===== src/rtl/rom_read_arbiter_if.sv =====
// Bundle between rom_read_arbiter and its two requesters plus the ROM array.
// master: requesters/array side; slave: the arbiter.
interface rom_read_arbiter_if #(
    parameter int ADDR_W = 1,
    parameter int DATA_W = 4
);
    logic              req0;
    logic [ADDR_W-1:0] addr0;
    logic              req1;
    logic [ADDR_W-1:0] addr1;
    logic              ack0;
    logic              ack1;
    logic [DATA_W-1:0] rdata;
    logic              busy;
    logic [ADDR_W-1:0] mem_addr;
    logic              mem_en;
    logic [DATA_W-1:0] mem_data;

    modport master (
        output req0, addr0, req1, addr1, mem_data,
        input  ack0, ack1, rdata, busy, mem_addr, mem_en
    );

    modport slave (
        input  req0, addr0, req1, addr1, mem_data,
        output ack0, ack1, rdata, busy, mem_addr, mem_en
    );
endinterface


===== src/rtl/rom_read_arbiter.sv =====
// Round-robin arbiter/sequencer giving two requesters reads from a
// single-port registered ROM. Ports: clk, rst_n, bus (slave modport).
module rom_read_arbiter #(
    parameter int ADDR_W = 1,
    parameter int DATA_W = 4
) (
    input  logic                clk,
    input  logic                rst_n,
    rom_read_arbiter_if.slave   bus
);
    typedef enum logic [1:0] {
        IDLE,
        READ,
        CAPT,
        ACK
    } state_t;

    state_t            state;
    state_t            state_nx;
    logic              last;
    logic              owner;
    logic              grant1;
    logic              any_req;
    logic [ADDR_W-1:0] mem_addr_q;
    logic [DATA_W-1:0] rdata_q;
    logic              ack0_q;
    logic              ack1_q;

    // last=1 means requester 1 was served most recently, so 0 wins a tie
    always_comb begin
        any_req = bus.req0 | bus.req1;
        grant1  = bus.req1 & (~bus.req0 | ~last);
    end

    always_comb begin
        state_nx = state;
        unique case (state)
            IDLE:    if (any_req) state_nx = READ;
            READ:    state_nx = CAPT;
            CAPT:    state_nx = ACK;
            ACK:     state_nx = IDLE;
            default: state_nx = IDLE;
        endcase
    end

    always_ff @(posedge clk or negedge rst_n) begin
        if (!rst_n) state <= IDLE;
        else        state <= state_nx;
    end

    always_ff @(posedge clk or negedge rst_n) begin
        if (!rst_n) begin
            last       <= 1'b1;
            owner      <= 1'b0;
            mem_addr_q <= '0;
            rdata_q    <= '0;
            ack0_q     <= 1'b0;
            ack1_q     <= 1'b0;
        end else begin
            if (state == IDLE && any_req) begin
                owner      <= grant1;
                last       <= grant1;
                mem_addr_q <= grant1 ? bus.addr1 : bus.addr0;
            end
            if (state == CAPT) rdata_q <= bus.mem_data;
            // acks are set on the CAPT->ACK edge and cleared on the next one
            ack0_q <= (state == CAPT) && !owner;
            ack1_q <= (state == CAPT) && owner;
        end
    end

    assign bus.mem_addr = mem_addr_q;
    assign bus.mem_en   = (state == READ);
    assign bus.busy     = (state != IDLE);
    assign bus.rdata    = rdata_q;
    assign bus.ack0     = ack0_q;
    assign bus.ack1     = ack1_q;
endmodule


===== src/flat_wrapper.sv =====
// flat-port wrapper written by rule: the top's interface ports become plain ports
module rom_read_arbiter_flat 
#(
    parameter int ADDR_W = 1,
    parameter int DATA_W = 4
)
  (clk, rst_n, bus_req0, bus_addr0, bus_req1, bus_addr1, bus_mem_data, bus_ack0, bus_ack1, bus_rdata, bus_busy, bus_mem_addr, bus_mem_en);
  rom_read_arbiter_if #(.ADDR_W(ADDR_W), .DATA_W(DATA_W)) bus_i ();
  input  logic clk;
  input  logic rst_n;
  input wire logic [$bits(bus_i.req0)-1:0] bus_req0;
  input wire logic [$bits(bus_i.addr0)-1:0] bus_addr0;
  input wire logic [$bits(bus_i.req1)-1:0] bus_req1;
  input wire logic [$bits(bus_i.addr1)-1:0] bus_addr1;
  input wire logic [$bits(bus_i.mem_data)-1:0] bus_mem_data;
  output wire logic [$bits(bus_i.ack0)-1:0] bus_ack0;
  output wire logic [$bits(bus_i.ack1)-1:0] bus_ack1;
  output wire logic [$bits(bus_i.rdata)-1:0] bus_rdata;
  output wire logic [$bits(bus_i.busy)-1:0] bus_busy;
  output wire logic [$bits(bus_i.mem_addr)-1:0] bus_mem_addr;
  output wire logic [$bits(bus_i.mem_en)-1:0] bus_mem_en;
  assign bus_i.req0 = bus_req0;
  assign bus_i.addr0 = bus_addr0;
  assign bus_i.req1 = bus_req1;
  assign bus_i.addr1 = bus_addr1;
  assign bus_i.mem_data = bus_mem_data;
  assign bus_ack0 = bus_i.ack0;
  assign bus_ack1 = bus_i.ack1;
  assign bus_rdata = bus_i.rdata;
  assign bus_busy = bus_i.busy;
  assign bus_mem_addr = bus_i.mem_addr;
  assign bus_mem_en = bus_i.mem_en;
  rom_read_arbiter #(.ADDR_W(ADDR_W), .DATA_W(DATA_W)) u_core (.clk(clk), .rst_n(rst_n), .bus(bus_i));
endmodule

===== config.mk =====
export PLATFORM = asap7
export DESIGN_NAME = rom_read_arbiter_flat
export DESIGN_NICKNAME = d
export VERILOG_FILES = /design/src/rtl/rom_read_arbiter_if.sv /design/src/rtl/rom_read_arbiter.sv /design/src/flat_wrapper.sv
export SDC_FILE = /design/constraint.sdc
export NUM_CORES = 1
export LEC_CHECK = 0
export BUFFER_PORTS_ARGS = -buffer_cell BUFx2_ASAP7_75t_R
export CORE_MARGIN = 1
export CORE_UTILIZATION = 43
export CORNER = BC
export DETAILED_ROUTE_END_ITERATION = 16
export PLACE_DENSITY = 0.83
export SYNTH_ARGS = -nofsm -noshare
export SYNTH_HDL_FRONTEND = slang
export SYNTH_SLANG_ARGS = --single-unit

===== constraint.sdc =====
# times in ps, capacitances in fF
create_clock -name clk -period 120 [get_ports clk]
set_input_delay 24 -clock clk [delete_from_list [all_inputs] [get_ports clk]]
set_output_delay 24 -clock clk [all_outputs]
set_load 10 [all_outputs]

-- Word level (Yosys, flattened, before mapping)
Index checks and enable logic that the tools add are counted.
- flip-flop bits (word level): 11
- latch bits: 0
- RAM bits: 0
- ROM bits: 0
- output and inout bits: 9
- word-level logic and storage cells: 25
- memories: 0
- add/subtract/negate cells: 0
- multipliers: 0
- divide/modulo/power cells: 0
- $lt $le $gt $ge: 0
- equality and inequality tests: 4
- shift operators: 0
- muxes and demuxes: 3
- bitwise gates (word level): 5
- reductions and logical operators: 6
- operators by type and width (kind ; number):
    $pmux 2 s4 ; 1
    $eq 2x2->1 const B ; 2
    $logic_and 1x1->1 ; 3
    $eq 2x1->1 const B ; 1
    $logic_not 2->1 ; 1
    $mux 2 ; 1
    $ne 2x1->1 const B ; 1
    $not 1->1 ; 2
    $or 1x1->1 ; 2
    $reduce_bool 2->1 ; 1
    $and 1x1->1 ; 1
    $logic_not 1->1 ; 1
    $mux 1 ; 1

-- Longest topological paths before layout
Gate-level depths: netlist of the first run.
- depth in word-level cells: 4
- gate-level depth with buffers: 5
- depth with buffers taken out: 4

-- Least setup slack after synthesis of the first run
No wires, ideal clock.
- kind: register to register
- from: register u_core.state[1]
- to: register u_core.state[1]
- data arrival time: 130.0 ps
- required time: 105.3 ps
- path slack: -24.7 ps
- stages on the path, launching flop included: 4
- clock period less this slack: 144.7 ps
- path through: DFFASRHQNx1 INVx1 NOR2x1 OR2x2
- cells in the longest elaborated chain, start to end: 2
- elaborated cells between the ends (all ways): 6
- classes of those cells: eq/ne: 4; mux: 1; reduce/logical: 1
- ends and longest elaborated chain (what ; RTL line ; RTL):
    start: declaration ; rom_read_arbiter.sv:18 ; state_t state;
    start signal: assignment ; rom_read_arbiter.sv:48 ; else state <= state_nx;
    $eq 2x1->1 ; n/a ;
    net bus_mem_en ; flat_wrapper.sv:21 ; output wire logic [$bits(bus_i.mem_en)-1:0] bus_mem_en;
    $pmux 2 s4 ; rom_read_arbiter.sv:37 ; unique case (state)
The timed path passes the listed nets, and every way through them passes these cells.
A chain may end at the register's enable or synchronous reset.

-- Worst setup path after layout of the first run
- from: register u_core.state[1]
- to: output port bus_busy
- cells in the longest elaborated chain, start to end: 1
- ends and longest elaborated chain (what ; RTL line ; RTL):
    $reduce_bool 2->1 ; rom_read_arbiter.sv:74 ; assign bus.busy = (state != IDLE);
    end: declaration ; flat_wrapper.sv:19 ; output wire logic [$bits(bus_i.busy)-1:0] bus_busy;
No other way between the ends.

==> metrics, run 1 <==
status finished with violations; violations in the final reports negative setup slack; Peak VDD IR 0.0231 V; initial drt markers 8; area grow syn2layout 63.9%; endpoints failing setup 17; starting density of the core 47.2%; register area share after synthesis 57.7%; global-route wire length before repair 228 um; Layout Skew 1.54 ps; die width 6.10 um; Port Buffer Count 18; Worst Setup Path Type reg2out; share of layout cells above drive strength 1 47.3%; Yosys cell types 17; Pwr Total 1.09 mW; # Max-Cap Violations 0; grt M3 use 8.79%; ANT nets after route 0; Mean Syn Cell Area 0.148 sq um; cell area after synthesis 7.23 sq um; drt pass-1 iters 4; clock-pin slew on the worst setup and hold paths 15 ps; M4 usage 2.36%; RePlAce Congestion 0.475; num ports 19; most frequent cells in the layout BUFx2 (14), INVx1 (12), DFFASRHQNx1 (11), TIEHIx1 (11); Critical Path Sink Type output pin; Fmax achieved 6.79 GHz; Worst-Margin Slew 36.3 ps; GR peak layer M2; M2 Usage GRT 9.82%; setup ws final -27.4 ps; Tightest Hold Check Type in2async; Synth warnings 1; Crit path required time 96 ps; synthesized instance count 49; Setup crit start kind flip-flop; wire per inst 1.11 um; total CTS buffers 3; clock tree buffer depth 2; Overall Global Routing Usage 5.20%; Sink Count 11; final net count 104; CTS tree built; final wirelength 134 um; RSZ-0062 raised after global routing true; commonest non-fill, non-tap cell in the layout BUFx2; die height 6.10 um; Util after Layout 77.4%; vias in the first global route 531; Vias 574; # DRC 0; max_slew headroom 88.7%; root buffer cell BUFx2; Crit Path Max Fanout 2; period utilisation layout 123%; power per cell area 91500 mW/mm^2; DP HPWL 92.6 um; largest net degree at the start of global routing 12; FF+latch count, synth 11; Pleak 5.98 nW; global route total overflow 0; max-slew violations 0; H-tree Lvls 1; number of antenna diodes 0; vias per cell 4.74; Final min period 147 ps; final-report hold violation count 0; die area 37.2 sq um; worst-skew pair later-pin latency 30 ps; Core ar. 15.3 sq um; row count 14; Arr. time, crit path 123 ps
==> area by class of cell <==
type	instances	area, sq um
Inverter	13	0.583
Clock buffer	4	0.292
Multi-Input combinational cell	24	2.45
Fill cell	77	3.46
Sequential cell	11	4.17
Timing Repair Buffer	30	3.06
Tap cell	28	0.816
Tie cell	11	0.481
==> registers in the layout, indices dropped and copies added (netlist names) <==
register,flops
u_core.bus.rdata,4
u_core.state,2
u_core.bus.ack0,1
u_core.bus.ack1,1
u_core.bus.mem_addr,1
u_core.last,1
u_core.owner,1
==> final timing paths <==
kind                            startpoint             endpoint  slack [ps]  cells past startpoint
setup / recovery           u_core.state[1]             bus_busy         -27                      3
hold / removal                       rst_n  u_core.bus.rdata[0]           6                      2
setup reg to reg           u_core.state[0]  u_core.bus.rdata[3]          -8                      5
hold reg to reg               u_core.owner      u_core.bus.ack0          42                      1
max in group asynchronous            rst_n          u_core.last          91                      2
min in group clk           bus_mem_data[2]  u_core.bus.rdata[2]           6                      2
==> report_power, final <==
part | internal (mW) | total [mW] | switching (mW) | leakage, nW
registers | 0.232 | 0.269 | 0.0368 | 1.26
logic | 0.338 | 0.725 | 0.388 | 4.55
clock network | 0.0442 | 0.0907 | 0.0465 | 0.174
==> Yosys cell counts <==
cell type / count / area share (%)
AO21x2: 1 / 1.4
AOI22x1: 1 / 2.0
BUFx6f: 1 / 2.0
INVx1: 13 / 7.9
NOR2x1: 5 / 6.0
TIEHIx1: 1 / 0.60
DFFASRHQNx1: 11 / 58
NAND2x2: 1 / 2.0
AND3x1: 2 / 2.4
AO32x1: 2 / 3.2
OR3x1: 1 / 1.2
AOI21x1: 1 / 1.6
OA21x2: 1 / 1.4
OR2x2: 2 / 2.4
AO21x1: 4 / 4.8
AND2x4: 1 / 2.0
AND2x2: 1 / 1.2
==> timing repair <==
item                                    CTS  global route
endpoints found under the setup margin   12            15
resized for setup                        28             0
hold buffers                              1             0
setup buffers                             6             2
gates cloned                              0             1
pin swaps                                 4             0
endpoints found under the hold margin    11             0
==> critical path, cell delays in order, from the launching register on <==
cell	delay [ps]
DFFASRHQNx1	47
BUFx3	20
NAND2x2	9
BUFx6f	17
==> cell families (layout without fill, tap and decap cells) <==
kind of cell / after synthesis / count (layout) / synth area share, %
AO/OA/AOI/OAI: 10 / 10 / 14.5
buffers and inverters: 14 / 47 / 9.88
flip-flops: 11 / 11 / 57.7
other: 1 / 11 / 0.605
AND/OR/NAND/NOR: 13 / 14 / 17.3
==> per-layer routing <==
layer  wire length (um)  vias to the layer above
M5                   18                        0
M2                   45                      296
M7                    0                        -
M6                    0                        0
M4                   10                       19
M3                   60                       32
M1                    -                      227
==> per-stage QoR <==
step                      instance area, sq um  std cells  setup TNS, ps  hold slack, ps  worst slack, ps
final                                     11.9        121           -134            5.54            -27.4
after global routing                      11.9        121           -193            4.23            -31.4
after CTS                                 11.6        118          -94.1            5.60            -26.2
after detailed placement                  10.0        107        -0.0233            28.8          -0.0233
after global placement                    10.0        107              0            28.8             1.06
after floorplan                           7.73         59           -109           -1.79            -14.8
Note: power is estimated with default switching activity, not from simulation.
==> inputs of run 2 (changes only) <==
==> constraint.sdc (replaced) <==
# times in ps, capacitances in fF
create_clock -name clk -period 120 [get_ports clk]
set_input_delay 12 -clock clk [delete_from_list [all_inputs] [get_ports clk]]
set_output_delay 12 -clock clk [all_outputs]
set_load 10 [all_outputs]
==> metrics, run 2 (synthesized netlist as in run 1, its figures left out) <==
status finished with violations; violations in the final reports negative setup slack; vias in the first global route 588; DP HPWL 105 um; Sink Count 11; Crit Path Max Fanout 2; Top Metal Used M5; M2 wire length 48 um; final wirelength 165 um; max-slew violations 0; Overall Global Routing Usage 5.46%; most frequent cells in the layout BUFx2 (22), BUFx3 (13), INVx1 (12), DFFASRHQNx1 (11), TIEHIx1 (11); Peak VDD IR 0.0237 V; largest net degree at the start of global routing 12; cell depth of the worst setup path 3; max reg flops 4; final cell count without fillers 127; R2R depth 5; placed cells 107; Buf+Inv Stages, Crit Path 2; H-tree Lvls 1; Routed M4 length 15 um; number of antenna diodes 0; setup ws final -14.6 ps; critical path's largest stage delay 46 ps; Final min period 135 ps; root buffer cell BUFx2; pre-CTS WS -0.433 ps; num ports 19; CTS tree built; Fmax achieved 7.43 GHz; period utilisation layout 112%; crit path to bus_busy; drt pass-1 iters 2; share of layout cells above drive strength 1 50.5%; clock tree buffer depth 2; Setup crit start kind flip-flop; vias per cell 4.97; # Max-Cap Violations 0; ANT nets after route 0; RSZ-0062 raised after global routing true; global-route wire length before repair 238 um; starting density of the core 47.2%; initial drt markers 9; WL M3 87 um; placed instance area 10.0 sq um; row count 14; CP max-delay cell DFFASRHQNx1; die height 6.10 um; global route total overflow 0; max_slew headroom 88.7%; critical-path cell list BUFx3, NAND2x2, BUFx6f; Critical Path Sink Type output pin; Core ar. 15.3 sq um; endpoints failing setup 10; clock-pin slew on the worst setup and hold paths 15 ps; Vias 631; final-report hold violation count 0; Tightest Hold Check Type in2async; total CTS buffers 3; wire per inst 1.30 um; Pleak 5.81 nW; worst-skew pair later-pin latency 29 ps; CP top delay family flip-flops; fin area 12.0 sq um; FF-to-FF setup slack -10 ps; Port Buffer Count 18; Worst Setup Path Type reg2out; FF-to-FF End u_core.bus.rdata[3]; Worst-Margin Slew 36.1 ps; final net count 110; Arr. time, crit path 123 ps; area grow syn2layout 65.5%; RePlAce Congestion 0.480; power per cell area 88600 mW/mm^2; Crit path required time 108 ps; die area 37.2 sq um; Pwr Total 1.06 mW; # DRC 0; die width 6.10 um; FF-to-FF Start u_core.state[0]; Worst Setup SP u_core.state[1]; commonest non-fill, non-tap cell in the layout BUFx2; Layout Skew 1.52 ps
[run 2: cell count changes in the layout (fill, tap and decap cells not counted)]
cell / previous run / this run
BUFx2: 14 / 22
BUFx6f: 10 / 5
BUFx3: 10 / 13
[run 2: tightest hold or removal path, delay by kind of cell]
kind	cells	cell delay, ps
buffers and inverters	3	44
[run 2: what timing repair did]
item	in CTS	in global routing
pin swaps	6	1
hold buffers	7	0
resized for setup	12	4
setup buffers	3	5
gates cloned	0	1
hold endpoints to repair	16	0
endpoints found under the setup margin	10	15
[run 2: worst min-delay path by stage]
stage	from	endpoint	cells after the start
after global placement	rst_n	u_core.bus.rdata[1]	1
after detailed placement	rst_n	u_core.bus.rdata[1]	1
after floorplan	rst_n	u_core.last	0
after CTS	rst_n	u_core.bus.rdata[1]	3
final	rst_n	u_core.bus.rdata[0]	3
after global routing	rst_n	u_core.bus.rdata[0]	3
[run 2: metal layers]
layer,vias up,global-route usage (%)
M1,239,-
M2,324,9.15
M3,50,11.8
M4,18,2.48
M5,0,3.40
M6,0,0
M7,-,0
[run 2: cell type report]
type,count,area [sq um]
fillers,86,3.34
multi-input cells,24,2.45
flip-flops and latches,11,4.17
repair buffers,36,3.18
inverters,13,0.583
tie cells,11,0.481
well taps,28,0.816
clock buffers,4,0.292
[run 2: through the flow]
stage	util (%)	hold slack, ps	TNS, ps
2_1_floorplan	-	-13.8	-100
3_3_place_gp	65.5	16.7	0
3_5_place_dp	65.5	16.8	-0.475
4_1_cts	74.0	4.85	-64.2
5_1_grt	78.2	5.13	-111
6_report	78.2	4.22	-78.9
[run 2: power breakdown]
group	internal [mW]	switching, mW	leakage [nW]
sequential	0.232	0.0397	1.26
clock	0.0442	0.0462	0.174
combinational	0.309	0.389	4.38
total	0.586	0.475	5.81
==> inputs of run 3 (changes only) <==
--- a/config.mk
+++ b/config.mk
@@ -5,7 +5,7 @@
 export SDC_FILE = /design/constraint.sdc
 export NUM_CORES = 1
 export LEC_CHECK = 0
-export BUFFER_PORTS_ARGS = -buffer_cell BUFx2_ASAP7_75t_R
+export BUFFER_PORTS_ARGS = -buffer_cell BUFx4_ASAP7_75t_R
 export CORE_MARGIN = 1
 export CORE_UTILIZATION = 43
 export CORNER = BC
==> metrics, run 3 (synthesized netlist as in run 1, its figures left out) <==
RePlAce Congestion 0.477; status finished with violations; die height 6.10 um; Buf+Inv Stages, Crit Path 2; total CTS buffers 3; worst-skew pair later-pin latency 29 ps; vias in the first global route 595; Crit path required time 108 ps; H-tree Lvls 1; cell depth of the worst setup path 3; Vias 587; initial drt markers 2; Worst-Margin Slew 36.4 ps; Overall Global Routing Usage 5.05%; most frequent cells in the layout INVx1 (12), BUFx4 (11), DFFASRHQNx1 (11), TIEHIx1 (11), BUFx2 (10); endpoints failing setup 10; violations in the final reports negative setup slack; Sink Count 11; max_slew headroom 88.6%; Pleak 6.40 nW; Fmax achieved 7.32 GHz; M2 wire length 49 um; Core ar. 15.3 sq um; hold path start bus_addr1; share of layout cells above drive strength 1 50.5%; placed cells 107; critical-path cell list BUFx3, NAND2x2, BUFx6f; final net count 110; pre-CTS WS -0.229 ps; # DRC 0; Hold Path Depth 3; root buffer cell BUFx2; area grow syn2layout 73.0%; period utilisation layout 114%; FF-to-FF Start u_core.state[1]; Worst Setup SP u_core.state[1]; max-slew violations 0; CP top delay family flip-flops; row count 14; number of antenna diodes 0; Final min period 137 ps; WL M3 75 um; global route total overflow 0; Worst Setup Path Type reg2out; final cell count without fillers 127; Critical Path Sink Type output pin; power per cell area 87700 mW/mm^2; clock-pin slew on the worst setup and hold paths 15 ps; DP HPWL 102 um; final wirelength 142 um; Routed M4 length 11 um; CP max-delay cell DFFASRHQNx1; die area 37.2 sq um; largest net degree at the start of global routing 12; setup ws final -16.5 ps; clock tree buffer depth 2; max reg flops 4; die width 6.10 um; global-route wire length before repair 234 um; Pwr Total 1.10 mW; critical path's largest stage delay 47 ps; Hold Slack 1.89 ps; Port Buffer Count 18; R2R depth 4; ANT nets after route 0; wire per inst 1.12 um; commonest non-fill, non-tap cell in the layout INVx1; Crit Path Max Fanout 2; Layout Skew 1.49 ps; final-report hold violation count 0; placed instance area 10.6 sq um; starting density of the core 47.2%; Tightest Hold Check Type in2reg; fin area 12.5 sq um; Setup crit start kind flip-flop; RSZ-0062 raised after global routing true; Arr. time, crit path 125 ps; vias per cell 4.62; drt pass-1 iters 3; CTS tree built; num ports 19; # Max-Cap Violations 0; Peak VDD IR 0.0266 V
[run 3: cell types whose count changed in the layout (fill, tap and decap cells not counted)]
cell,before,now
BUFx4f,0,5
BUFx2,22,10
AND2x4,1,2
AND2x2,2,1
BUFx3,13,9
BUFx4,0,11
[run 3: timing repair]
item / in CTS / in global routing
resized for setup: 5 / 9
pin swaps: 5 / 2
setup endpoints to repair: 10 / 16
hold endpoints to repair: 15 / 0
hold buffers: 6 / 0
gates cloned: 0 / 1
setup buffers: 9 / 0
[run 3: area by class of cell]
cell class | count | area (sq um)
multi-input cells | 24 | 2.51
fillers | 69 | 2.80
flip-flops and latches | 11 | 4.17
repair buffers | 36 | 3.66
well taps | 28 | 0.816
inverters | 13 | 0.583
clock buffers | 4 | 0.292
tie cells | 11 | 0.481
[run 3: power by group]
part	switching, mW	leakage, nW	internal [mW]	total (mW)
Combinational	0.395	4.97	0.342	0.738
Sequential	0.0370	1.26	0.232	0.269
Clock	0.0453	0.174	0.0442	0.0895
Total	0.477	6.40	0.619	1.10
[run 3: worst paths after layout]
check / slack, ps / to
max in group asynchronous: 86 / u_core.last
min in group asynchronous: 10 / u_core.bus.rdata[1]
worst min register to register: 44 / u_core.bus.ack0
worst max-delay path: -17 / bus_busy
worst min-delay path: 2 / u_core.bus.mem_addr
worst max register to register: -6 / u_core.last
[run 3: metrics by stage]
step	util, %	setup TNS (ps)
after detailed placement	69.0	-0.229
after global placement	69.0	0
after CTS	79.5	-54.1
after floorplan	-	-100
final	81.7	-66.5
after global routing	81.7	-95.8
[run 3: worst reg2reg max path, stage by stage (launching register included)]
cell	delay, ps
DFFASRHQNx1	47
BUFx3	20
NAND2x2	10
AO21x2	18
AO32x1	20
[run 3: metal layers]
| metal | part of all wire [%] | GRT usage (%) | vias to the layer above |
|---|---|---|---|
| M1 | - | - | 239 |
| M2 | 35 | 9.91 | 298 |
| M3 | 53 | 11.0 | 35 |
| M4 | 7.7 | 2.01 | 15 |
| M5 | 4.2 | 1.70 | 0 |
| M6 | 0 | 0 | 0 |
| M7 | 0 | 0 | - |
